==> config.mk <==
export PLATFORM = asap7
export DESIGN_NAME = spi_arbiter
export DESIGN_NICKNAME = d
export VERILOG_FILES = /design/src/rtl/spi_arbiter.sv
export SDC_FILE = /design/constraint.sdc
export NUM_CORES = 1
export LEC_CHECK = 0
export CAP_MARGIN = 5
export CORE_ASPECT_RATIO = 1.4
export CORE_MARGIN = 2
export CORE_UTILIZATION = 60
export CORNER = WC
export CTS_CLUSTER_DIAMETER = 30
export CTS_CLUSTER_SIZE = 10
export DETAILED_ROUTE_END_ITERATION = 6
export DONT_BUFFER_PORTS = 1
export MAX_ROUTING_LAYER = M5
export PLACE_DENSITY_LB_ADDON = 0.15
export SLEW_MARGIN = 20
export SYNTH_ARGS = -nofsm -noshare
export SYNTH_HDL_FRONTEND = slang
export SYNTH_SLANG_ARGS = --single-unit
export TNS_END_PERCENT = 50
==> constraint.sdc <==
# times in ps, capacitances in fF
create_clock -name i_sys_clk -period 450 [get_ports i_sys_clk]
set_input_delay 22.5 -clock i_sys_clk [delete_from_list [all_inputs] [get_ports i_sys_clk]]
set_output_delay 22.5 -clock i_sys_clk [all_outputs]
set_load 1 [all_outputs]
==> src/rtl/spi_arbiter.sv <==
// spi_arbiter: round-robin arbiter and transaction sequencer sharing one
// spi_module master between NUM_REQ requesters.
//
// Ports:
//   i_sys_clk, i_sys_rst    clock, synchronous active-high reset
//   i_req       [NUM_REQ]   per-requester request level
//   i_req_cfg   [NUM_REQ*CFG_W]  packed config words (slot k at k*CFG_W)
//   i_req_data  [NUM_REQ*DATA_W] packed TX bytes
//   o_grant     [NUM_REQ]   one-hot grant, CONFIG through DONE
//   o_done      [NUM_REQ]   one-cycle completion pulse to the winner
//   o_rdata     [DATA_W]    received byte, valid with o_done
//   o_timeout               watchdog pulse alongside o_done
//   o_spi_config/o_spi_data/o_spi_trans_en  drive spi_module
//   i_spi_interrupt, i_spi_rdata            from spi_module
//
// Optional feature: define SPI_ARB_TIMEOUT_EN to enable the WAIT watchdog
// (TIMEOUT_CYC cycles). Without it o_timeout is tied to 0.
module spi_arbiter #(
  parameter int NUM_REQ     = 4,
  parameter int DATA_W      = 8,
  parameter int CFG_W       = 32,
  parameter int CFG_SETTLE  = 2,
  parameter int TIMEOUT_CYC = 4096
) (
  input  logic                      i_sys_clk,
  input  logic                      i_sys_rst,
  input  logic [NUM_REQ-1:0]        i_req,
  input  logic [NUM_REQ*CFG_W-1:0]  i_req_cfg,
  input  logic [NUM_REQ*DATA_W-1:0] i_req_data,
  output logic [NUM_REQ-1:0]        o_grant,
  output logic [NUM_REQ-1:0]        o_done,
  output logic [DATA_W-1:0]         o_rdata,
  output logic                      o_timeout,
  output logic [CFG_W-1:0]          o_spi_config,
  output logic [DATA_W-1:0]         o_spi_data,
  output logic                      o_spi_trans_en,
  input  logic                      i_spi_interrupt,
  input  logic [DATA_W-1:0]         i_spi_rdata
);

  localparam int IDX_W = (NUM_REQ > 1) ? $clog2(NUM_REQ) : 1;
  localparam int SET_W = (CFG_SETTLE > 1) ? $clog2(CFG_SETTLE + 1) : 1;

  typedef enum logic [2:0] {IDLE, CONFIG, START, WAIT, DONE} state_t;

  state_t             state, state_nxt;
  logic [IDX_W-1:0]   rr_ptr, win, pick;
  logic               any_req;
  logic [SET_W-1:0]   settle_cnt;
  logic               settle_last;
  logic               to_hit;
  logic [NUM_REQ-1:0] win_oh;

  // Round-robin pick: scan offsets from high to low so the smallest offset
  // from rr_ptr (the highest-priority requester) is the last writer.
  always_comb begin
    pick    = '0;
    any_req = 1'b0;
    for (int i = NUM_REQ - 1; i >= 0; i--) begin
      int j;
      j = int'(rr_ptr) + i;
      if (j >= NUM_REQ) j = j - NUM_REQ;
      if (i_req[j[IDX_W-1:0]]) begin
        pick    = j[IDX_W-1:0];
        any_req = 1'b1;
      end
    end
  end

  assign settle_last = (settle_cnt == SET_W'(CFG_SETTLE - 1));

`ifdef SPI_ARB_TIMEOUT_EN
  logic [31:0] wdog;
  logic        to_flag;
  assign to_hit    = (wdog == 32'(TIMEOUT_CYC - 1));
  assign o_timeout = (state == DONE) && to_flag;
`else
  logic unused_timeout_cyc;
  assign unused_timeout_cyc = |TIMEOUT_CYC;
  assign to_hit    = 1'b0;
  assign o_timeout = 1'b0;
`endif

  always_ff @(posedge i_sys_clk) begin
    if (i_sys_rst) state <= IDLE;
    else           state <= state_nxt;
  end

  always_comb begin
    state_nxt = state;
    case (state)
      IDLE:    if (any_req) state_nxt = CONFIG;
      CONFIG:  if (settle_last) state_nxt = START;
      START:   state_nxt = WAIT;
      // The interrupt takes precedence over a simultaneous watchdog expiry.
      WAIT:    if (i_spi_interrupt || to_hit) state_nxt = DONE;
      DONE:    state_nxt = IDLE;
      default: state_nxt = IDLE;
    endcase
  end

  // Datapath: transaction operands are latched only at the grant, so the
  // SPI-facing values stay stable through the transfer and after it.
  always_ff @(posedge i_sys_clk) begin
    if (i_sys_rst) begin
      rr_ptr       <= '0;
      win          <= '0;
      settle_cnt   <= '0;
      o_spi_config <= '0;
      o_spi_data   <= '0;
      o_rdata      <= '0;
`ifdef SPI_ARB_TIMEOUT_EN
      wdog         <= '0;
      to_flag      <= 1'b0;
`endif
    end else begin
      case (state)
        IDLE: if (any_req) begin
          win          <= pick;
          o_spi_config <= i_req_cfg[pick*CFG_W +: CFG_W];
          o_spi_data   <= i_req_data[pick*DATA_W +: DATA_W];
          settle_cnt   <= '0;
        end
        CONFIG: settle_cnt <= settle_cnt + 1'b1;
`ifdef SPI_ARB_TIMEOUT_EN
        START: begin
          wdog    <= '0;
          to_flag <= 1'b0;
        end
        WAIT: begin
          wdog <= wdog + 32'd1;
          if (i_spi_interrupt) begin
            o_rdata <= i_spi_rdata;
          end else if (to_hit) begin
            o_rdata <= '0;
            to_flag <= 1'b1;
          end
        end
`else
        WAIT: if (i_spi_interrupt) o_rdata <= i_spi_rdata;
`endif
        DONE: rr_ptr <= (win == IDX_W'(NUM_REQ - 1)) ? '0 : win + 1'b1;
        default: ;
      endcase
    end
  end

  assign win_oh         = NUM_REQ'(1) << win;
  assign o_grant        = (state != IDLE) ? win_oh : '0;
  assign o_done         = (state == DONE) ? win_oh : '0;
  assign o_spi_trans_en = (state == START);

endmodule

-- Word-level counts from Yosys, hierarchy flattened
Cells that the tools add are included.
- register bits after elaboration: 57
- bits of input ports: 175
- word-level logic and storage cells: 72
- $lt $le $gt $ge: 8
- reduce and logical (&&, ||, !) cells: 7
- shifts and indexed selects: 3
- add/subtract/negate cells: 9
- muxes and demuxes: 29
- equal/unequal tests: 9
- operators by type and width (cell ; count):
    $shiftx A128 B8 Y32 ; 1
    $shiftx A32 B6 Y8 ; 1
    $mux W2 ; 10
    $lt A2 B3 Y1 const B ; 4
    $pmux W3 S4 ; 1
    $ge A3 B3 Y1 const B ; 3
    $mux W3 ; 3
    $bmux W1 S2 ; 4
    $mux W1 ; 8
    $mux W4 ; 2
    $sub A2 B1 Y2 const B ; 4
    $add A2 B2 Y3 const B ; 2
    $eq A3 B2 Y1 const B ; 2
    $ne A2 B2 Y1 const B ; 3
    $reduce_and A2 Y1 ; 3
    $add A2 B1 Y2 const B ; 2
    $pmux W2 S2 ; 1
    $shl A1 B2 Y4 const A ; 1
    $add A2 B1 Y3 const B ; 1
    $eq A3 B1 Y1 const B ; 1
    $eq A3 B3 Y1 const B ; 1
    $ge A2 B3 Y1 const B ; 1
    $logic_not A3 Y1 ; 1
    $reduce_and A3 Y1 ; 1
    4 further kinds ; 4

-- Longest topological paths before layout
Gate-level depths: netlist of run 1.
- depth after elaboration: 11
- mapped depth: 9
- depth with buffers taken out: 5

-- Worst setup path before layout of run 1
OpenSTA, ideal clock, no wires.
- path kind: reg2reg
- start point: register rr_ptr[0]
- end point: register o_spi_config[27]
- data required time: 422.7 ps
- arrival time: 403.2 ps
- path slack: 19.5 ps
- period minus slack after synthesis: 430.5 ps
- stages on the path, launching flop included: 9
- buffers on the path: 3
- cells stage by stage: DFFHQNx1 > BUFx3 > AND2x4 > AOI211x1 > BUFx3 > OA211x2 > OA31x2 > OA211x2 > BUFx3
- word-level cells in the longest chain between the ends: 10
- ends and longest elaborated chain (item ; line ; RTL):
    start, declared ; 47 ; logic [IDX_W-1:0] rr_ptr, win, pick;
    start signal, assigned ; 142 ; DONE: rr_ptr <= (win == IDX_W'(NUM_REQ - 1)) ? '0 : win + 1'b1;
    $add A2 B2 Y3 ; 61 ; j = int'(rr_ptr) + i;
    $ge A3 B3 Y1 or $sub A2 B1 Y2 (tied branches) ; 62 ; if (j >= NUM_REQ) j = j - NUM_REQ;
    $mux W2 ; 62 ;
    $bmux W1 S2 ; 63 ; if (i_req[j[IDX_W-1:0]]) begin
    $mux W1 (not written as such) ; 63 ;
    $mux W2 or $mux W1 (tied branches) (4 in a row) ; 63 ;
    $shiftx A128 B8 Y32 or $reduce_and A2 Y1 (tied branches) ; n/a ;
    end signal, assigned ; 120 ; o_spi_config <= i_req_cfg[pick*CFG_W +: CFG_W];
    end, declared ; 34 ; output logic [CFG_W-1:0] o_spi_config,
Parallel ways exist; a longest one is shown, timed or not. The select of a mux whose other input is x is not followed.
A chain may end at the register's enable or synchronous reset.

-- Final worst setup path of run 1
- start point: register rr_ptr[1]
- end point: register o_spi_config[18]
The elaborated chain is that of the path after synthesis.

==> qor.yml, run 1 <==
outcome: "finished clean"
power_frac_seq_pct: 39.6
hold_path_startpoint: "i_req_cfg[58]"
rr_endpoint: "o_spi_config[18]"
hold_violations: 0
hold_depth: 3
ys_async_sr_fraction_pct: 0
min_period_ps: 443
die_y_um: 16.7
wire_per_inst_um: 2.95
htree_levels: 3
fin_cells: 705
peakVddDrop_uv: 1750
cap_violations: 0
power_uw: 349
dpl_cell_area_sq_um: 67.1
intPower_uw: 251
coreArea_sq_um: 112
hp-class: "in2reg"
die_w_um: 13.1
rsz0062_at_grt: "false"
place_inst: 604
ys_seq_area_share_pct: 24.0
die_area_sq_um: 218
yosysWarningCount: 1
min_to: "o_spi_config[26]"
ys_ff_latch: 57
power.density_mw_per_mm2: 4640
io_pins: 233
endpoint_kind: "register"
period_share_pct: 98.4
drt-total-wl_um: 2080
syn_inst: 578
yosysTopAreaCell: "OA211x2"
rr_worst_depth: 6
p_leak_nw: 918
r2r_slack_ps: 7
clkTransAtPathRegs_ps: 33
fin_worst_skew_ps: 4.91
synth_nets: 753
firstDrtPassIters: 4
finalSetupViolCount: 0
p_sw_uw: 97.8
crit_type: "reg2reg"
finalSetupTns_ps: 0
worst-slew-pin-transition_ps: 204
remaining_drc_errors: 0
synth_top_area_share_pct: 24.5
synth_cell_types: 32
gr-total-overflow: 0
relSlewSlack_pct: 36.1
ys.flop_type: "DFFHQNx1"
area_delta_synth_final_pct: 8.90
utilization_pct: 67.2
switching_share_pct: 28.0
p_clk_share_pct: 29.8
combPwrFrac_pct: 30.6
nNetsFinal: 783
antennaDiodeCount: 0
synth.cell_area_sq_um: 69.2
dp_hpwl_um: 1580
grt_use_total_pct: 14.1
grt_pass1_vias: 5525
portBuffers: 0
finalInstanceArea_sq_um: 75.3
reg2reg_from: "rr_ptr[1]"
fmax_ghz: 2.26
netlist_top_cells_area: "OA211x2 24%, DFFHQNx1 24%, OA31x2 8.9%"
synthTopCellsByCount: "145 x OA211x2, 74 x BUFx2, 64 x INVx1, 57 x DFFHQNx1, 49 x AO21x1"
cts_buffers: 9
cp.required_ps: 533
ctsLongestPathBuffers: 2
drive_above_1_share_pct: 59.5
grt_max_degree: 57
clockRootBuffer: "BUFx4"
drtIter0Drc: 217
cts_tree: "built"
clock_latency_ps: 88
gp_congestion: 0.644
synth_most_common_cell: "OA211x2"
final_max_slew_viol_count: 0
grt_first_pass_wirelength_um: 2990
cts_sinks: 57
post_drt_via_cell_ratio: 8.56
cp_max_fo: 45
cp-start-kind: "register"
num_vias: 6033
start_util_pct: 61.7
avgSynthCellArea_sq_um: 0.120
rows: 46
arrival_ps: 526
ant_nets: 0
worst max path at each step:
stage | slack (ps) | to | depth (start not counted) | from
floorplan | 20 | o_spi_config[27] | 8 | rr_ptr[0]
global placement | 16 | o_spi_config[5] | 6 | rr_ptr[1]
detailed placement | 6 | o_spi_config[3] | 6 | rr_ptr[1]
CTS | 5 | o_spi_config[3] | 6 | rr_ptr[1]
global route | 0.6 | o_spi_data[4] | 7 | rr_ptr[0]
finish | 7 | o_spi_config[18] | 6 | rr_ptr[1]
area by class of cell:
cell class,instances,area [sq um]
Inverter,64,2.81
Tap cell,92,2.68
Multi-Input combinational cell,365,42.7
Tie cell,1,0.0437
Timing Repair Buffer,110,8.47
Fill cell,564,36.7
Clock buffer,13,1.75
Sequential cell,57,16.6
Clock inverter,3,0.219
cells by family after synthesis:
kind of cell           after synthesis  share of synthesized area [%]
AND/OR/NAND/NOR                     97                           13.3
other                                1                         0.0633
buffers and inverters              155                           14.2
flip-flops                          57                           24.0
XOR/XNOR                             1                          0.232
AO/OA/AOI/OAI                      267                           48.2
layer usage:
| layer | vias to the layer above | wire length [um] | GRT usage (%) | share of wire (%) |
|---|---|---|---|---|
| M1 | 2201 | - | - | - |
| M2 | 3099 | 594 | 18.6 | 29 |
| M3 | 555 | 918 | 20.0 | 44 |
| M4 | 178 | 286 | 6.31 | 14 |
| M5 | 0 | 280 | 8.81 | 13 |
| M6 | 0 | 0 | - | 0 |
| M7 | - | 0 | - | 0 |
worst max-delay path: stages (launching register included):
cell and delay [ps]:
DFFHQNx2 121, INVx1 42, AOI211x1 28, BUFx5 67, OA211x2 71, OA211x2 51, OA31x2 37
state kept, by name, summed over array words and instances, names as in the netlist:
| signal | cells |
|---|---|
| o_rdata | 8 |
| settle_cnt | 2 |
| rr_ptr | 2 |
| o_spi_config | 32 |
| state | 3 |
| win | 2 |
| o_spi_data | 8 |
power groups by stage:
| stage | Clock [mW] | Combinational (mW) | Sequential, mW |
|---|---|---|---|
| floorplan | 0 | 0.0949 | 0.142 |
| global placement | 0 | 0.0948 | 0.143 |
| detailed placement | 0 | 0.0959 | 0.143 |
| CTS | 0.105 | 0.106 | 0.138 |
| global route | 0.109 | 0.111 | 0.139 |
| finish | 0.104 | 0.107 | 0.139 |
per-stage QoR:
step	hold WS, ps	setup slack, ps
final	6.76	7.02
after global routing	0.929	0.594
after CTS	1.43	5.13
after detailed placement	18.1	5.99
after global placement	18.1	16.3
after floorplan	75.8	19.5
placed cells by master (no fill, tap or decap), drive strengths merged, types with 4 or more instances in the layout:
cell / n
OA211: 145
BUF: 123
INV: 67
DFFHQN: 57
AO21: 49
OA31: 28
AND4: 25
OA21: 23
AND2: 20
NOR2: 14
NAND2: 13
AO222: 12
AND3: 11
OR3: 6
OR4: 4
timing repair:
action / CTS / global route
setup endpoints to repair: 0 / 40
gates resized for setup: 0 / 2
setup buffers: 0 / 2
hold buffers: 79 / 4
hold endpoints to repair: 43 / 4
Note: power is estimated with default switching activity, not from simulation.
==> inputs of run 2 (changes only) <==
==> constraint.sdc (replaced) <==
# times in ps, capacitances in fF
create_clock -name i_sys_clk -period 450 [get_ports i_sys_clk]
set_input_delay 0 -clock i_sys_clk [delete_from_list [all_inputs] [get_ports i_sys_clk]]
set_output_delay 0 -clock i_sys_clk [all_outputs]
set_load 1 [all_outputs]
==> run 2 against run 1 <==
Effect of this change: final cell count grew 8.1%; critical path type unchanged; clock-buffer cell count grew 1; sequential share of layout area shrank 1.1 points; clock skew shrank 0.67 ps; hold slack lost 3.2 ps; fmax grew 0.66%; sequential power is essentially flat; first-iteration DRC count grew 8.8%.
==> qor.yml, run 2 (same netlist as run 1, synthesis figures left out) <==
hp-class: "in2reg"
largest_reg_flops: 32
antennaDiodeCount: 0
gr-total-overflow: 0
grt_first_pass_wirelength_um: 3210
coreArea_sq_um: 112
num_vias: 6327
die_y_um: 16.7
finalSetupTns_ps: 0
outcome: "finished clean"
grt_pass1_vias: 5891
remaining_drc_errors: 0
finalSetupViolCount: 0
peakVddDrop_uv: 1610
ant_nets: 0
gp_congestion: 0.626
min_period_ps: 440
power.density_mw_per_mm2: 4370
fin_worst_skew_ps: 4.24
area_delta_synth_final_pct: 14.7
top_layer_used: "M5"
nFillCells: 544
drive_above_1_share_pct: 62.8
cts_buffers: 9
r2r_slack_ps: 10
cp.required_ps: 534
cp_max_fo: 24
period_share_pct: 97.8
cap_violations: 0
wire_per_inst_um: 2.91
critPathBufInv: 2
crit_slowest_cell: "DFFHQNx1"
relSlewSlack_pct: 33.7
die_area_sq_um: 218
fmax_ghz: 2.27
critPathTopFamily: "flip-flops"
drtIter0Drc: 236
final_max_slew_viol_count: 0
endpoint_kind: "register"
cts_sinks: 57
portBuffers: 0
clkTransAtPathRegs_ps: 33
rsz0062_at_grt: "false"
ctsLongestPathBuffers: 2
path_cells: "BUFx2 -> OR4x1 -> BUFx3 -> AND4x1 -> AO21x1 -> AO222x2"
layout_commonest_cell: "BUFx2"
dp_hpwl_um: 1560
start_util_pct: 61.7
nNetsFinal: 841
wl_m3_um: 994
hold_violations: 0
io_pins: 233
arrival_ps: 524
largestRegisters: "o_spi_config x32, o_rdata x8, o_spi_data x8"
rows: 46
firstDrtPassIters: 4
top_register: "o_spi_config"
drt-total-wl_um: 2220
p_leak_nw: 968
wl_m4_um: 331
crit_type: "reg2reg"
utilization_pct: 70.8
post_drt_via_cell_ratio: 8.30
worst-slew-pin-transition_ps: 212
cp-start-kind: "register"
m2_length_um: 619
die_w_um: 13.1
grt_use_total_pct: 15.1
cts_tree: "built"
grt_max_degree: 57
clockRootBuffer: "BUFx4"
slowest_delay_ps: 118
clock_latency_ps: 86
final_cell_mix: "157 x BUFx2, 145 x OA211x2, 63 x INVx1, 57 x DFFHQNx1, 49 x AO21x1"
htree_levels: 3
## run 2: cell types whose count changed in the layout (fill, tap and decap cells not counted), moves of 2 or more
cell,before,now
BUFx2,100,157
BUFx10,1,3
BUFx3,5,7
INVx3,3,1
## run 2: final cells by class
| class | count | area, sq um | share of cell area (%) |
|---|---|---|---|
| timing repair buffer | 168 | 12.8 | 16.1 |
| clock buffer | 14 | 1.63 | 2.06 |
| multi-input combinational | 365 | 42.7 | 53.8 |
| tap | 92 | 2.68 | 3.38 |
| clock inverter | 1 | 0.0729 | 0.0919 |
| sequential | 57 | 16.6 | 21.0 |
| inverter | 64 | 2.81 | 3.55 |
| tie | 1 | 0.0437 | 0.0551 |
## run 2: tightest hold or removal path: cells and delay by family
family                 cells  cell delay [ps]
AOI/OAI and AO/OA          2               70
buffers and inverters      1               24
and+or+nand+nor            1               22
## run 2: path summary, 6_finish.rpt
kind | cells past startpoint | end | startpoint
hold / removal | 4 | o_spi_config[24] | i_req_cfg[88]
setup reg to reg | 6 | o_spi_data[3] | rr_ptr[1]
hold reg to reg | 2 | settle_cnt[0] | settle_cnt[0]
setup / recovery | 6 | o_spi_data[3] | rr_ptr[1]
## run 2: timing repair
item / CTS / global route
hold endpoints to repair: 43 / 12
setup buffers: 0 / 1
hold buffers: 125 / 17
gates resized for setup: 0 / 2
endpoints found under the setup margin: 0 / 30
## run 2: where the power goes
group | leakage [nW] | internal, mW | switching (mW)
Clock | 29.1 | 0.0512 | 0.0422
Sequential | 154 | 0.133 | 0.00511
Combinational | 785 | 0.0631 | 0.0510
Total | 968 | 0.248 | 0.0983
## run 2: metrics by stage
stage | hold slack (ps) | area (sq um) | total power, mW | setup WS [ps] | std cells
2_1_floorplan | 53.3 | 69.2 | 0.237 | 19.5 | 578
3_3_place_gp | -4.13 | 67.1 | 0.238 | 10.8 | 604
3_5_place_dp | -4.52 | 67.1 | 0.239 | 3.99 | 604
4_1_cts | -13.7 | 77.9 | 0.344 | 1.36 | 744
5_1_grt | 0.0904 | 79.3 | 0.356 | 2.02 | 762
6_report | 3.61 | 79.3 | 0.347 | 9.92 | 762
## run 2: metal layers
layer  track usage (%)  vias to the layer above
M4                7.10                      200
M7                   -                        -
M2                19.8                     3194
M5                8.43                        0
M3                21.9                      617
M1                   -                     2316
M6                   -                        0
==> inputs of run 3 (changes only) <==
--- a/config.mk
+++ b/config.mk
@@ -6,9 +6,8 @@
 export NUM_CORES = 1
 export LEC_CHECK = 0
 export CAP_MARGIN = 5
-export CORE_ASPECT_RATIO = 1.4
 export CORE_MARGIN = 2
-export CORE_UTILIZATION = 60
+export CORE_UTILIZATION = 45
 export CORNER = WC
 export CTS_CLUSTER_DIAMETER = 30
 export CTS_CLUSTER_SIZE = 10
==> run 3 against run 2 <==
Effect of this change: largest cell class unchanged; clock skew up 2.8 ps; routed wire length up 5.2%; register-to-register slack better by 9 ps; setup slack better by 9.1 ps; critical path depth up 1; cell area up 3.3%; clock power down 2%; sequential power about the same; hold slack better by 2.2 ps; non-clock buffer count up 35; largest power group unchanged.
==> qor.yml, run 3 (same netlist as run 1, synthesis figures left out) <==
outcome: "finished clean"
start_util_pct: 46.2
grt_use_total_pct: 12.6
arrival_ps: 513
die_y_um: 16.4
utilization_pct: 54.8
top_register: "o_spi_config"
drive_above_1_share_pct: 64.9
clkTransAtPathRegs_ps: 32
grt_pass1_vias: 5847
cap_violations: 0
wl_m3_um: 987
antennaDiodeCount: 0
largest_reg_flops: 32
grt_max_degree: 57
period_share_pct: 95.8
die_area_sq_um: 269
layout_commonest_cell: "BUFx2"
dp_hpwl_um: 1660
power_uw: 350
finalInstanceArea_sq_um: 82.0
final_max_slew_viol_count: 0
endpoint_kind: "register"
drtIter0Drc: 263
hp-class: "in2reg"
grt_first_pass_wirelength_um: 3220
firstDrtPassIters: 4
finalSetupTns_ps: 0
hold_ws_ps: 5.78
drt-total-wl_um: 2340
clockRootBuffer: "BUFx4"
rsz0062_at_grt: "false"
clock_latency_ps: 90
crit_type: "reg2reg"
htree_levels: 3
remaining_drc_errors: 0
cp.required_ps: 532
wl_m4_um: 321
post_drt_via_cell_ratio: 8.19
gr-total-overflow: 0
min_period_ps: 431
area_delta_synth_final_pct: 18.5
finalSetupViolCount: 0
worst-slew-pin-transition_ps: 219
ctsLongestPathBuffers: 2
relSlewSlack_pct: 31.5
peakVddDrop_uv: 1400
place_inst: 603
cts_sinks: 57
cts_buffers: 9
worst_slack_ps: 19.1
gp_congestion: 0.687
cts_tree: "built"
nNetsFinal: 876
cp-start-kind: "register"
m2_length_um: 704
rows: 45
rr_worst_depth: 7
min_to: "o_spi_config[31]"
largestRegisters: "o_spi_config x32, o_rdata x8, o_spi_data x8"
coreArea_sq_um: 150
fin_worst_skew_ps: 7.02
portBuffers: 0
hold_depth: 4
fin_cells: 796
crit_start: "rr_ptr[0]"
ant_nets: 0
num_vias: 6521
die_w_um: 16.4
io_pins: 233
r2r_slack_ps: 19
rr_endpoint: "o_spi_data[4]"
final_cell_mix: "191 x BUFx2, 145 x OA211x2, 63 x INVx1, 56 x DFFHQNx1, 49 x AO21x1"
reg2reg_from: "rr_ptr[0]"
cp_max_fo: 24
p_leak_nw: 1000
dpl_cell_area_sq_um: 67.3
fmax_ghz: 2.32
hold_violations: 0
wire_per_inst_um: 2.93
dp_slack_ps: 8.74
power.density_mw_per_mm2: 4270
hold_path_startpoint: "i_req_cfg[95]"
## run 3: cell types whose count changed in the layout (fill, tap and decap cells not counted), sizes merged
cell,change
BUF,+36
## run 3: how the worst max path moves through the flow
stage | cells past startpoint | slack [ps] | to
after global routing | 5 | 8 | o_spi_config[26]
after global placement | 7 | 10 | o_spi_config[17]
after CTS | 6 | 9 | o_spi_config[5]
after detailed placement | 6 | 9 | o_spi_data[2]
final | 7 | 19 | o_spi_data[4]
after floorplan | 8 | 20 | o_spi_config[27]
## run 3: timing repair
item                       in CTS  in global routing
hold endpoints to repair       38                 24
pin swaps                       0                  0
setup endpoints to repair       1                 39
hold buffers                  125                 51
setup buffers                   1                  0
resized for setup               0                  1
cloned                          0                  0
## run 3: report_power, final
part           total [mW]  switching, mW  leakage [nW]  internal (mW)
Combinational       0.120         0.0524           822         0.0667
Sequential          0.138        0.00496           155          0.133
Clock              0.0916         0.0428          27.7         0.0487
## run 3: cell type report
cell class | instances | area [sq um]
multi-input cells | 365 | 42.7
inverters | 64 | 2.81
well taps | 90 | 2.62
clock buffers | 15 | 1.62
flip-flops and latches | 57 | 16.6
repair buffers | 203 | 15.5
clock inverters | 1 | 0.0729
tie cells | 1 | 0.0437
fillers | 740 | 67.6
## run 3: routing by layer
metal | part of all wire [%] | global-route usage (%) | vias to the layer above
M5 | 14 | 8.55 | 0
M6 | 0 | - | 0
M3 | 42 | 16.8 | 575
M1 | - | - | 2387
M4 | 14 | 5.08 | 191
M7 | 0 | - | -
M2 | 30 | 17.8 | 3368
## run 3: worst max-delay path, cell delays in order (launching register included)
cell and delay (ps):
DFFHQNx1 90, BUFx2 44, AND3x1 42, AOI221x1 30, BUFx3 65, AND4x1 44
AO21x1 36, AO222x2 65
